## src/rtl/regfile_wb_arbiter.sv

```systemverilog
// Register-file write-port arbiter: in-order writeback has priority, multi-cycle results
// are queued and drained in free slots, with a forced drain after STARVE_MAX primary wins.
module regfile_wb_arbiter #(
    parameter int DEPTH      = 4,
    parameter int STARVE_MAX = 8
) (
    input  logic                     clk,
    input  logic                     rst,
    input  logic                     wb_valid,
    input  logic [4:0]               wb_rd,
    input  logic [31:0]              wb_data,
    output logic                     wb_stall,
    input  logic                     mc_valid,
    input  logic [4:0]               mc_rd,
    input  logic [31:0]              mc_data,
    output logic                     mc_ready,
    input  logic [4:0]               rs1,
    input  logic [4:0]               rs2,
    output logic                     hazard_rs1,
    output logic                     hazard_rs2,
    output logic                     rf_we,
    output logic [4:0]               rf_a3,
    output logic [31:0]              rf_wd,
    output logic [$clog2(DEPTH):0]   fifo_count
);
    localparam int AW = $clog2(DEPTH);
    localparam int CW = $clog2(STARVE_MAX + 1);

    logic [4:0]    r_fifo_rd   [DEPTH];
    logic [31:0]   r_fifo_data [DEPTH];
    logic [AW-1:0] r_wptr, r_rptr;
    logic [AW:0]   r_count;
    logic [CW-1:0] r_starve;
    logic          r_rf_we;
    logic [4:0]    r_rf_a3;
    logic [31:0]   r_rf_wd;

    logic w_full, w_empty, w_push, w_pop, w_prim, w_stall;
    logic w_hit1, w_hit2;

    assign w_full   = (r_count == (AW+1)'(DEPTH));
    assign w_empty  = (r_count == '0);
    assign w_stall  = (r_starve == CW'(STARVE_MAX)) && !w_empty;
    // Writes to x0 are no-ops: mc handshake completes without storing, wb slot counts as free.
    assign w_push   = mc_valid && !w_full && (mc_rd != 5'd0);
    assign w_prim   = !w_stall && wb_valid && (wb_rd != 5'd0);
    assign w_pop    = w_stall || (!w_prim && !w_empty);

    assign mc_ready   = !w_full;
    assign wb_stall   = w_stall;
    assign fifo_count = r_count;
    assign rf_we      = r_rf_we;
    assign rf_a3      = r_rf_a3;
    assign rf_wd      = r_rf_wd;

    always_ff @(posedge clk or negedge rst) begin
        if (!rst) begin
            for (int i = 0; i < DEPTH; i++) begin
                r_fifo_rd[i]   <= 5'd0;
                r_fifo_data[i] <= 32'd0;
            end
        end else if (w_push) begin
            r_fifo_rd[r_wptr]   <= mc_rd;
            r_fifo_data[r_wptr] <= mc_data;
        end
    end

    always_ff @(posedge clk or negedge rst) begin
        if (!rst) begin
            r_wptr  <= '0;
            r_rptr  <= '0;
            r_count <= '0;
        end else begin
            r_wptr  <= r_wptr + AW'(w_push);
            r_rptr  <= r_rptr + AW'(w_pop);
            r_count <= r_count + (AW+1)'(w_push) - (AW+1)'(w_pop);
        end
    end

    always_ff @(posedge clk or negedge rst) begin
        if (!rst) begin
            r_starve <= '0;
        end else if (w_prim && !w_empty) begin
            if (r_starve != CW'(STARVE_MAX))
                r_starve <= r_starve + CW'(1);
        end else begin
            r_starve <= '0;
        end
    end

    always_ff @(posedge clk or negedge rst) begin
        if (!rst) begin
            r_rf_we <= 1'b0;
            r_rf_a3 <= 5'd0;
            r_rf_wd <= 32'd0;
        end else if (w_prim) begin
            r_rf_we <= 1'b1;
            r_rf_a3 <= wb_rd;
            r_rf_wd <= wb_data;
        end else if (w_pop) begin
            r_rf_we <= 1'b1;
            r_rf_a3 <= r_fifo_rd[r_rptr];
            r_rf_wd <= r_fifo_data[r_rptr];
        end else begin
            r_rf_we <= 1'b0;
        end
    end

    // An entry is live when its distance from the read pointer is below the occupancy.
    always_comb begin
        logic [AW-1:0] w_off;
        w_hit1 = r_rf_we && (r_rf_a3 == rs1);
        w_hit2 = r_rf_we && (r_rf_a3 == rs2);
        for (int i = 0; i < DEPTH; i++) begin
            w_off = AW'(i) - r_rptr;
            if ({1'b0, w_off} < r_count) begin
                if (r_fifo_rd[i] == rs1) w_hit1 = 1'b1;
                if (r_fifo_rd[i] == rs2) w_hit2 = 1'b1;
            end
        end
    end

    assign hazard_rs1 = (rs1 != 5'd0) && w_hit1;
    assign hazard_rs2 = (rs2 != 5'd0) && w_hit2;

endmodule

```

## config.mk

```make
export PLATFORM = ihp-sg13g2
export DESIGN_NAME = regfile_wb_arbiter
export DESIGN_NICKNAME = d
export VERILOG_FILES = /design/src/rtl/regfile_wb_arbiter.sv
export SDC_FILE = /design/constraint.sdc
export NUM_CORES = 1
export LEC_CHECK = 0
export ABC_AREA = 1
export BUFFER_PORTS_ARGS = -buffer_cell sg13g2_buf_2
export CORE_AREA = 18 18 244 180
export CTS_BUF_LIST = sg13g2_buf_8
export DETAILED_ROUTE_END_ITERATION = 8
export DIE_AREA = 0 0 262 198
export GPL_TIMING_DRIVEN = 1
export PLACE_DENSITY_LB_ADDON = 0.3
export SLEW_MARGIN = 20
export SYNTH_ARGS = -nofsm -noshare
export SYNTH_HDL_FRONTEND = slang
export SYNTH_SLANG_ARGS = --single-unit
```

## constraint.sdc

```tcl
create_clock -name clk -period 1.87 [get_ports clk]
set_input_delay 0.0935 -clock clk [delete_from_list [all_inputs] [get_ports clk]]
set_output_delay 0.0935 -clock clk [all_outputs]
set_load 0.005 [all_outputs]
```

==> results of run 1 <==
[synth_stat cells (all sizes together)]
library cell  number  area share
or2                1     0.00051
nor3              24       0.013
nand3             12      0.0062
xor2              24       0.020
nor2              24      0.0099
o21ai            212        0.11
a221oi            17       0.014
xnor2             27       0.022
inv              108       0.034
nand3b             1     0.00072
a21oi             98       0.051
nand4              8      0.0049
buf               86       0.044
a22oi             24       0.015
nand2            238       0.099
a21o               1     0.00072
nor4               3      0.0018
nor2b             20       0.010
dfrbpq           197        0.55
[metrics by stage]
step | util | hold WS [ns] | instances | setup WS [ns] | total power [W]
2_1_floorplan | - | 0.191 | 1125 | 0.681 | 0.0118
3_3_place_gp | 0.537 | 0.255 | 1323 | 0.385 | 0.0133
3_5_place_dp | 0.537 | 0.266 | 1323 | 0.281 | 0.0134
4_1_cts | 0.576 | 0.00891 | 1391 | 0.248 | 0.0165
5_1_grt | 0.576 | 0.00906 | 1391 | 0.0597 | 0.0174
6_report | 0.576 | 0.0258 | 1391 | 0.248 | 0.0165
[worst min-delay path by stage]
stage	endpoint	slack, ns	start	cells past startpoint
2_1_floorplan	fifo_count[0]	0.19	rst	0
3_3_place_gp	r_starve[0]	0.26	r_starve[0]	1
3_5_place_dp	r_starve[0]	0.27	r_starve[0]	1
4_1_cts	r_fifo_data[126]	0.009	mc_data[30]	3
5_1_grt	rf_wd[26]	0.009	wb_data[26]	3
6_report	r_fifo_data[25]	0.03	mc_data[25]	3
[logic make-up after synthesis]
logic type	after synthesis	synth area share
flip-flops	197	0.546
AO/OA/AOI/OAI	352	0.189
buffers and inverters	194	0.0773
XOR/XNOR	51	0.0419
AND/OR/NAND/NOR	331	0.146
[flip-flops by register name, summed over array words and instances, names as in the netlist]
name and cells:
rf_we 1, r_starve 4, r_fifo_rd 20, r_wptr 2, r_rptr 2, rf_a3 5
fifo_count 3, rf_wd 32, r_fifo_data 128
[area by class of cell]
type | instances | area (um2)
fill | 1967 | 15200
sequential | 197 | 9650
multi-input combinational | 734 | 6650
timing repair buffer | 298 | 2550
clock buffer | 49 | 1160
inverter | 108 | 595
clock inverter | 5 | 27.2
[repair_timing]
action                     CTS  global route
hold endpoints to repair    14             0
setup endpoints to repair    0             0
hold buffers                14             0
[worst reg2reg max path, stage by stage (launching register included)]
cell and delay [ns]:
dfrbpq_1 0.29, nor3_2 0.09, nor2b_1 0.07, nand2_1 0.17, nor2_1 0.17, nand2_1 0.15, buf_1 0.21, buf_1 0.19
o21ai_1 0.12
[metal layers]
| metal | vias up | share of wire |
|---|---|---|
| Metal5 | - | 0.00033 |
| Metal2 | 3795 | 0.50 |
| Metal3 | 127 | 0.48 |
| Metal4 | 2 | 0.019 |
| Metal1 | 4420 | - |
[power groups by stage]
stage | clock, W | combinational [W] | sequential, W
detailed placement | 0 | 0.00424 | 0.00921
finish | 0.00309 | 0.00427 | 0.00917
CTS | 0.00311 | 0.00427 | 0.00917
floorplan | 0 | 0.00290 | 0.00894
global route | 0.00328 | 0.00483 | 0.00931
global placement | 0 | 0.00411 | 0.00919
==> flow_summary.ini, run 1 <==
[pwr]
pwr-share-seq = 0.555
pwr_density_cell_mw_per_mm2 = 801
vdd_ir_drop_max_mv = 14.2
power.leakage_nw = 1060
switching_share = 0.274
p_clk_frac = 0.187
comb_power_share = 0.258
p_switching_w = 0.00453
p_int_w = 0.0120

[clocking]
htree_levels = 5
clk_pin_slew_ns = 0.03
numCtsBuffers = 49
cts_buffer_depth = 3
cts_setup_buffers = 0
clkLatencyLatePin_ns = 0.31
cts_sinks = 197
cts_resized = 0
root_buffer = buf_8
cts_tree = built

[sta]
setup-tns-final_ns = 0
period_needed_ns = 1.62
clock-skew-final_ns = 0.00777
worst_pin_slew_ns = 0.256
drv_fanout = 1
hold_viol = 0
finalSetupViolCount = 0
rsz0062_at_grt = false
maxSlewHeadroom = 0.898
drv_slew = 0
max_freq_mhz = 616
period_share = 0.867

[cells_and_area]
final_cell_mix = nand2_1, o21ai_1, dfrbpq_1, buf_1, buf_2
layout_commonest_cell = nand2_1
nNetsFinal = 1476
area_growth_pct = 16.8
drive_gt1_frac = 0.143
final_area_mm2 = 0.0206
antennaDiodeCount = 0

[run_status]
failed_checks = fanout limit
status = finished with violations

[detailed_routing]
drt_wl_total_um = 36800
ant_nets = 0
first_iter_violations = 384
wl_metal2_um = 18300
wl_metal3_um = 17800
firstDrtPassIters = 4
wl_per_cell_um = 26.5
via_count = 8344
drcViolationCount = 0
viasPerCell = 6.00
wl_metal4_um = 715

[yosys]
yosysWarnings = 1
ys_ff_latch = 197
synthCells = 1125
ys_seq_area_frac = 0.546
syn_avg_cell_area_um2 = 15.7
ys_types = 27
syn-cell-area_mm2 = 0.0177
synth_fp_nets = 1213

[setup_path]
critPathMaxStageDelay_ns = 0.26
critPathTopFamily = buffers and inverters
path_cells = inv_1 > buf_2 > nand3_1 > a21oi_1 > inv_1 > nand4_1 > nand2_1 > nor2_1 > a21oi_1 > buf_2
critPathArrivalTime_ns = 1.53
crit_path_max_fanout = 8
critPathCapture = hazard_rs1
end_kind = output pin
slowest_stage = dfrbpq_1
crit_type = flip-flop to output pin
worstSetupPathDepth = 10
worst-path-buf-inv = 4
reg2reg_depth = 8
regToRegSetupSlack_ns = 0.27
critPathLaunch = r_rptr[0]
r2r_start = fifo_count[1]
r2r_end = r_fifo_rd[11]
cp_data_required_time_ns = 1.78
start_kind = flip-flop

[grt]
overflow = 0
top_usage_layer = Metal2
grt_util_all_layers = 0.0932
grtUsagemetal4 = 0
metal2_usage = 0.213
metal3_usage = 0.164
grt_antenna_before_repair = 0
first_global_vias = 8759
grt_pass1_wl_um = 57400
grt_max_degree = 17

[floorplan]
start_util = 0.493
row_count = 42
taps = 0
die_x_um = 262
die_y_um = 198
dieArea_mm2 = 0.0519
core_area_mm2 = 0.0358
io_pins = 133

[placement]
dpl-instance-area_mm2 = 0.0192
io_buffers = 132
dp_hpwl_um = 28800
finalWeightedCongestion = 0.504

[flow_run]
maxCapViolCount = 0

[worst_hold_path]
hold_path.class = input port to flip-flop
Note: power is estimated with default switching activity, not from simulation.
==> run 2: changes to the inputs <==
CTS_BUF_LIST = default   (was sg13g2_buf_8)
PLACE_DENSITY = 0.72   (was default)
PLACE_DENSITY_LB_ADDON = default   (was 0.3)
==> flow_summary.ini, run 2 (synthesized netlist as in run 1, its figures left out) <==
[sta]
holdWs_ns = 0.0145
setup_slack_ns = 0.187
hold_viol = 0
clock-skew-final_ns = 0.0125
drv_fanout = 1
period_share = 0.900
period_needed_ns = 1.68
drv_slew = 0
max_freq_mhz = 594
finalSetupViolCount = 0
maxSlewHeadroom = 0.880
setup-tns-final_ns = 0
rsz0062_at_grt = false
worst_pin_slew_ns = 0.300

[grt]
overflow = 0
grt_max_degree = 17
grt_util_all_layers = 0.0971
grt_pass1_wl_um = 59900
first_global_vias = 9082
grt_antenna_before_repair = 0

[floorplan]
dieArea_mm2 = 0.0519
die_x_um = 262
taps = 0
die_y_um = 198
start_util = 0.493
row_count = 42
core_area_mm2 = 0.0358
io_pins = 133

[setup_path]
regToRegSetupSlack_ns = 0.19
start_kind = flip-flop
r2r_end = rf_wd[9]
path_cells = inv_1 > nand3_1 > nand2_2 > nand2_2 > inv_1 > buf_8 > buf_1 > a221oi_1 > nor3_1 > a21oi_1
critPathMaxStageDelay_ns = 0.27
critPathLaunch = fifo_count[2]
reg2reg_depth = 10
worstSetupPathDepth = 10
r2r_start = fifo_count[2]
critPathArrivalTime_ns = 1.93
end_kind = flip-flop
cp_data_required_time_ns = 2.12
crit_type = flip-flop to flip-flop
crit_path_max_fanout = 8
worst-path-buf-inv = 4
critPathTopFamily = buffers and inverters
slowest_stage = inv_1
critPathCapture = rf_wd[9]

[detailed_routing]
firstDrtPassIters = 5
drcViolationCount = 0
ant_nets = 0
drt_wl_total_um = 38100
wl_metal3_um = 18300
wl_metal4_um = 984
wl_metal2_um = 18800
wl_per_cell_um = 26.3
first_iter_violations = 463
viasPerCell = 6.03
via_count = 8762

[clocking]
htree_levels = 5
root_buffer = buf_8
cts_setup_buffers = 0
cts_tree = built
numCtsBuffers = 49
clk_pin_slew_ns = 0.03
cts_buffer_depth = 3
clkLatencyLatePin_ns = 0.38
cts_sinks = 197

[cells_and_area]
final_cell_mix = nand2_1, o21ai_1, dfrbpq_1, buf_1, buf_2
layout_commonest_cell = nand2_1
seq_area_mm2 = 0.00965
fin_util = 0.613
antennaDiodeCount = 0
multiInputGateArea_mm2 = 0.00665
regMostFlops = r_fifo_data
nNetsFinal = 1538
largest_register_ffs = 128
drive_gt1_frac = 0.136
area_growth_pct = 24.3
fill_cells = 1834

[flow_run]
maxCapViolCount = 0

[pwr]
power.leakage_nw = 1020
pwr_density_cell_mw_per_mm2 = 791
vdd_ir_drop_max_mv = 19.5

[placement]
place_ws_ns = 0.208
dp_hpwl_um = 29100
finalWeightedCongestion = 0.509
io_buffers = 132

[worst_hold_path]
hold_path.class = input port to flip-flop

[run_status]
status = finished with violations
failed_checks = fanout limit
## run 2: layout make-up
type                    instances  share of cell area
flip-flops and latches        197               0.439
multi-input cells             734               0.303
repair buffers                360               0.161
clock buffers                  49              0.0685
inverters                     108              0.0271
clock inverters                 5             0.00124
## run 2: worst reg2reg max path: stages, from the launching register on
cell	delay, ns
dfrbpq_1	0.22
inv_1	0.09
nand3_1	0.25
nand2_2	0.11
nand2_2	0.11
inv_1	0.27
buf_8	0.16
buf_1	0.12
a221oi_1	0.06
nor3_1	0.10
a21oi_1	0.05
## run 2: how the worst min path moves through the flow
stage           startpoint       endpoint  cells past startpoint
2_1_floorplan          rst  fifo_count[0]                      0
3_3_place_gp   r_starve[0]    r_starve[0]                      1
3_5_place_dp   r_starve[0]    r_starve[0]                      1
4_1_cts        wb_data[20]      rf_wd[20]                      4
5_1_grt        wb_data[19]      rf_wd[19]                      4
6_report       wb_data[19]      rf_wd[19]                      4
## run 2: report_power, final
part	internal [W]	switching, W
Sequential	0.00835	0.000861
Clock	0.00255	0.00128
Combinational	0.00178	0.00258
Total	0.0127	0.00472
## run 2: what timing repair did
item / 4_1_cts / 5_1_grt
hold buffers: 68 / 4
endpoints found under the hold margin: 174 / 4
resized for setup: 0 / 0
## run 2: stage by stage
stage	std cells	power (W)	area [um2]
6_report	1453	0.0174	22000
4_1_cts	1449	0.0174	21900
3_3_place_gp	1327	0.0133	19300
2_1_floorplan	1125	0.0118	17700
5_1_grt	1453	0.0183	22000
3_5_place_dp	1327	0.0134	19300
## run 2: routing by layer
| layer | track usage | part of all wire | up-vias |
|---|---|---|---|
| Metal1 | - | - | 4543 |
| Metal4 | 0 | 0.026 | 0 |
| Metal2 | 0.224 | 0.49 | 4037 |
| Metal5 | 0 | 0 | - |
| Metal3 | 0.170 | 0.48 | 182 |
==> run 3: changes to the inputs <==
CORE_AREA = 18 18 337 245   (was 18 18 244 180)
DIE_AREA = 0 0 355 263   (was 0 0 262 198)
PLACE_DENSITY = default   (was 0.72)
RECOVER_POWER = 25   (was default)
clock period = 1.8 ns   (was 1.87 ns; I/O delays follow)
==> flow_summary.ini, run 3 (synthesized netlist as in run 1, its figures left out) <==
[cells_and_area]
nNetsFinal = 1478
regMostFlops = r_fifo_data
layout_commonest_cell = nand2_1
final_cell_mix = nand2_1, o21ai_1, dfrbpq_1, buf_2, buf_1
antennaDiodeCount = 0
instances_no_fill = 1393
fill_cells = 4699
area_growth_pct = 24.0
drive_gt1_frac = 0.153
largest_register_ffs = 128

[setup_path]
critPathCapture = r_fifo_data[64]
crit_path_max_fanout = 8
critPathArrivalTime_ns = 1.75
crit_type = flip-flop to flip-flop
r2r_start = fifo_count[1]
critPathLaunch = fifo_count[1]
reg2reg_depth = 8
r2r_end = r_fifo_data[64]
regToRegSetupSlack_ns = 0.20
end_kind = flip-flop
start_kind = flip-flop
cp_data_required_time_ns = 1.95

[clocking]
root_buffer = buf_16
htree_levels = 5
cts_tree = built
numCtsBuffers = 49
cts_sinks = 197
clk_pin_slew_ns = 0.02
cts_buffer_depth = 3
clkLatencyLatePin_ns = 0.29

[pwr]
p_switching_w = 0.00528
pwr-share-seq = 0.484
switching_share = 0.267
vdd_ir_drop_max_mv = 9.46
pwr_density_cell_mw_per_mm2 = 905
power.leakage_nw = 3220
comb_power_share = 0.237
p_clk_frac = 0.279
p_int_w = 0.0145

[detailed_routing]
wl_per_cell_um = 30.7
wl_metal4_um = 600
wl_metal3_um = 21100
drcViolationCount = 0
drt_wl_total_um = 42800
first_iter_violations = 365
wl_metal2_um = 21000
ant_nets = 0
via_count = 8511
firstDrtPassIters = 4
viasPerCell = 6.11

[flow_run]
maxCapViolCount = 0

[grt]
overflow = 0
grt_util_all_layers = 0.0597
grt_max_degree = 17
grt_antenna_before_repair = 0
grt_pass1_wl_um = 64400
first_global_vias = 8993

[sta]
hold_viol = 0
rsz0062_at_grt = false
maxSlewHeadroom = 0.854
period_share = 0.887
clock-skew-final_ns = 0.00518
period_needed_ns = 1.60
setup-tns-final_ns = 0
finalSetupViolCount = 0
max_freq_mhz = 626
drv_slew = 0
drv_fanout = 1
worst_pin_slew_ns = 0.366

[floorplan]
die_y_um = 263
io_pins = 133
start_util = 0.249
row_count = 59
taps = 0
core_area_mm2 = 0.0711
die_x_um = 355
dieArea_mm2 = 0.0934

[placement]
io_buffers = 132
finalWeightedCongestion = 0.505
dp.cells = 1325
dp_hpwl_um = 34000

[run_status]
failed_checks = fanout limit
status = finished with violations

[worst_hold_path]
hold_path.class = input port to flip-flop
==> run 3: cell types whose count changed in the layout (fill, tap and decap cells not counted), moves of 5 or more <==
cell / previous run / this run
buf_1: 148 / 131
dlygate4sd3_1: 72 / 14
buf_2: 138 / 143
buf_8: 34 / 9
buf_16: 16 / 50
==> run 3: worst min path at each step <==
stage | start | end | cells past startpoint
4_1_cts | mc_rd[1] | r_fifo_rd[16] | 3
5_1_grt | wb_data[14] | rf_wd[14] | 3
6_report | wb_rd[4] | rf_a3[4] | 3
3_3_place_gp | r_starve[0] | r_starve[0] | 1
2_1_floorplan | rst | fifo_count[0] | 0
3_5_place_dp | r_starve[0] | r_starve[0] | 1
==> run 3: metal layers <==
layer | share of wire | vias to the layer above | track usage
Metal5 | 0.00016 | - | 0
Metal4 | 0.014 | 2 | 0.00101
Metal3 | 0.49 | 91 | 0.109
Metal2 | 0.49 | 4003 | 0.131
Metal1 | - | 4415 | -
==> run 3: final cells by class <==
cell class | count | area, um2 | area share
Sequential cell | 197 | 9650 | 0.441
Clock buffer | 49 | 2220 | 0.101
Inverter | 108 | 595 | 0.0272
Timing Repair Buffer | 300 | 2760 | 0.126
Clock inverter | 5 | 27.2 | 0.00124
Multi-Input combinational cell | 734 | 6650 | 0.304
==> run 3: worst max-delay path, cell delays in order, from the launching register on <==
cell and delay, ns:
dfrbpq_1 0.30, nor3_2 0.09, nor2b_1 0.07, nand2_1 0.16
nor2_1 0.17, nand2_1 0.14, buf_1 0.20, buf_1 0.20
o21ai_1 0.13
==> run 3: power by group through the flow <==
stage | combinational (W) | clock (W) | sequential [W]
3_5_place_dp | 0.00468 | 0 | 0.00963
3_3_place_gp | 0.00454 | 0 | 0.00959
5_1_grt | 0.00530 | 0.00576 | 0.00977
6_report | 0.00469 | 0.00554 | 0.00960
4_1_cts | 0.00472 | 0.00557 | 0.00961
2_1_floorplan | 0.00302 | 0 | 0.00929
==> run 3: what timing repair did <==
item / in CTS / in global routing
endpoints found under the hold margin: 14 / 0
hold buffers: 14 / 0
gates resized for setup: 0 / 1
setup endpoints to repair: 0 / 2
setup buffers: 0 / 0
==> run 3: stage by stage <==
| step | power, W | area (um2) | utilization | hold slack (ns) | setup WS (ns) |
|---|---|---|---|---|---|
| detailed placement | 0.0143 | 19400 | 0.274 | 0.268 | 0.220 |
| finish | 0.0198 | 21900 | 0.308 | 0.0336 | 0.203 |
| floorplan | 0.0123 | 17700 | - | 0.187 | 0.611 |
| global route | 0.0208 | 21900 | 0.308 | 0.00693 | 0.0267 |
| global placement | 0.0141 | 19400 | 0.274 | 0.253 | 0.307 |
| CTS | 0.0199 | 21900 | 0.308 | 0.00382 | 0.0724 |
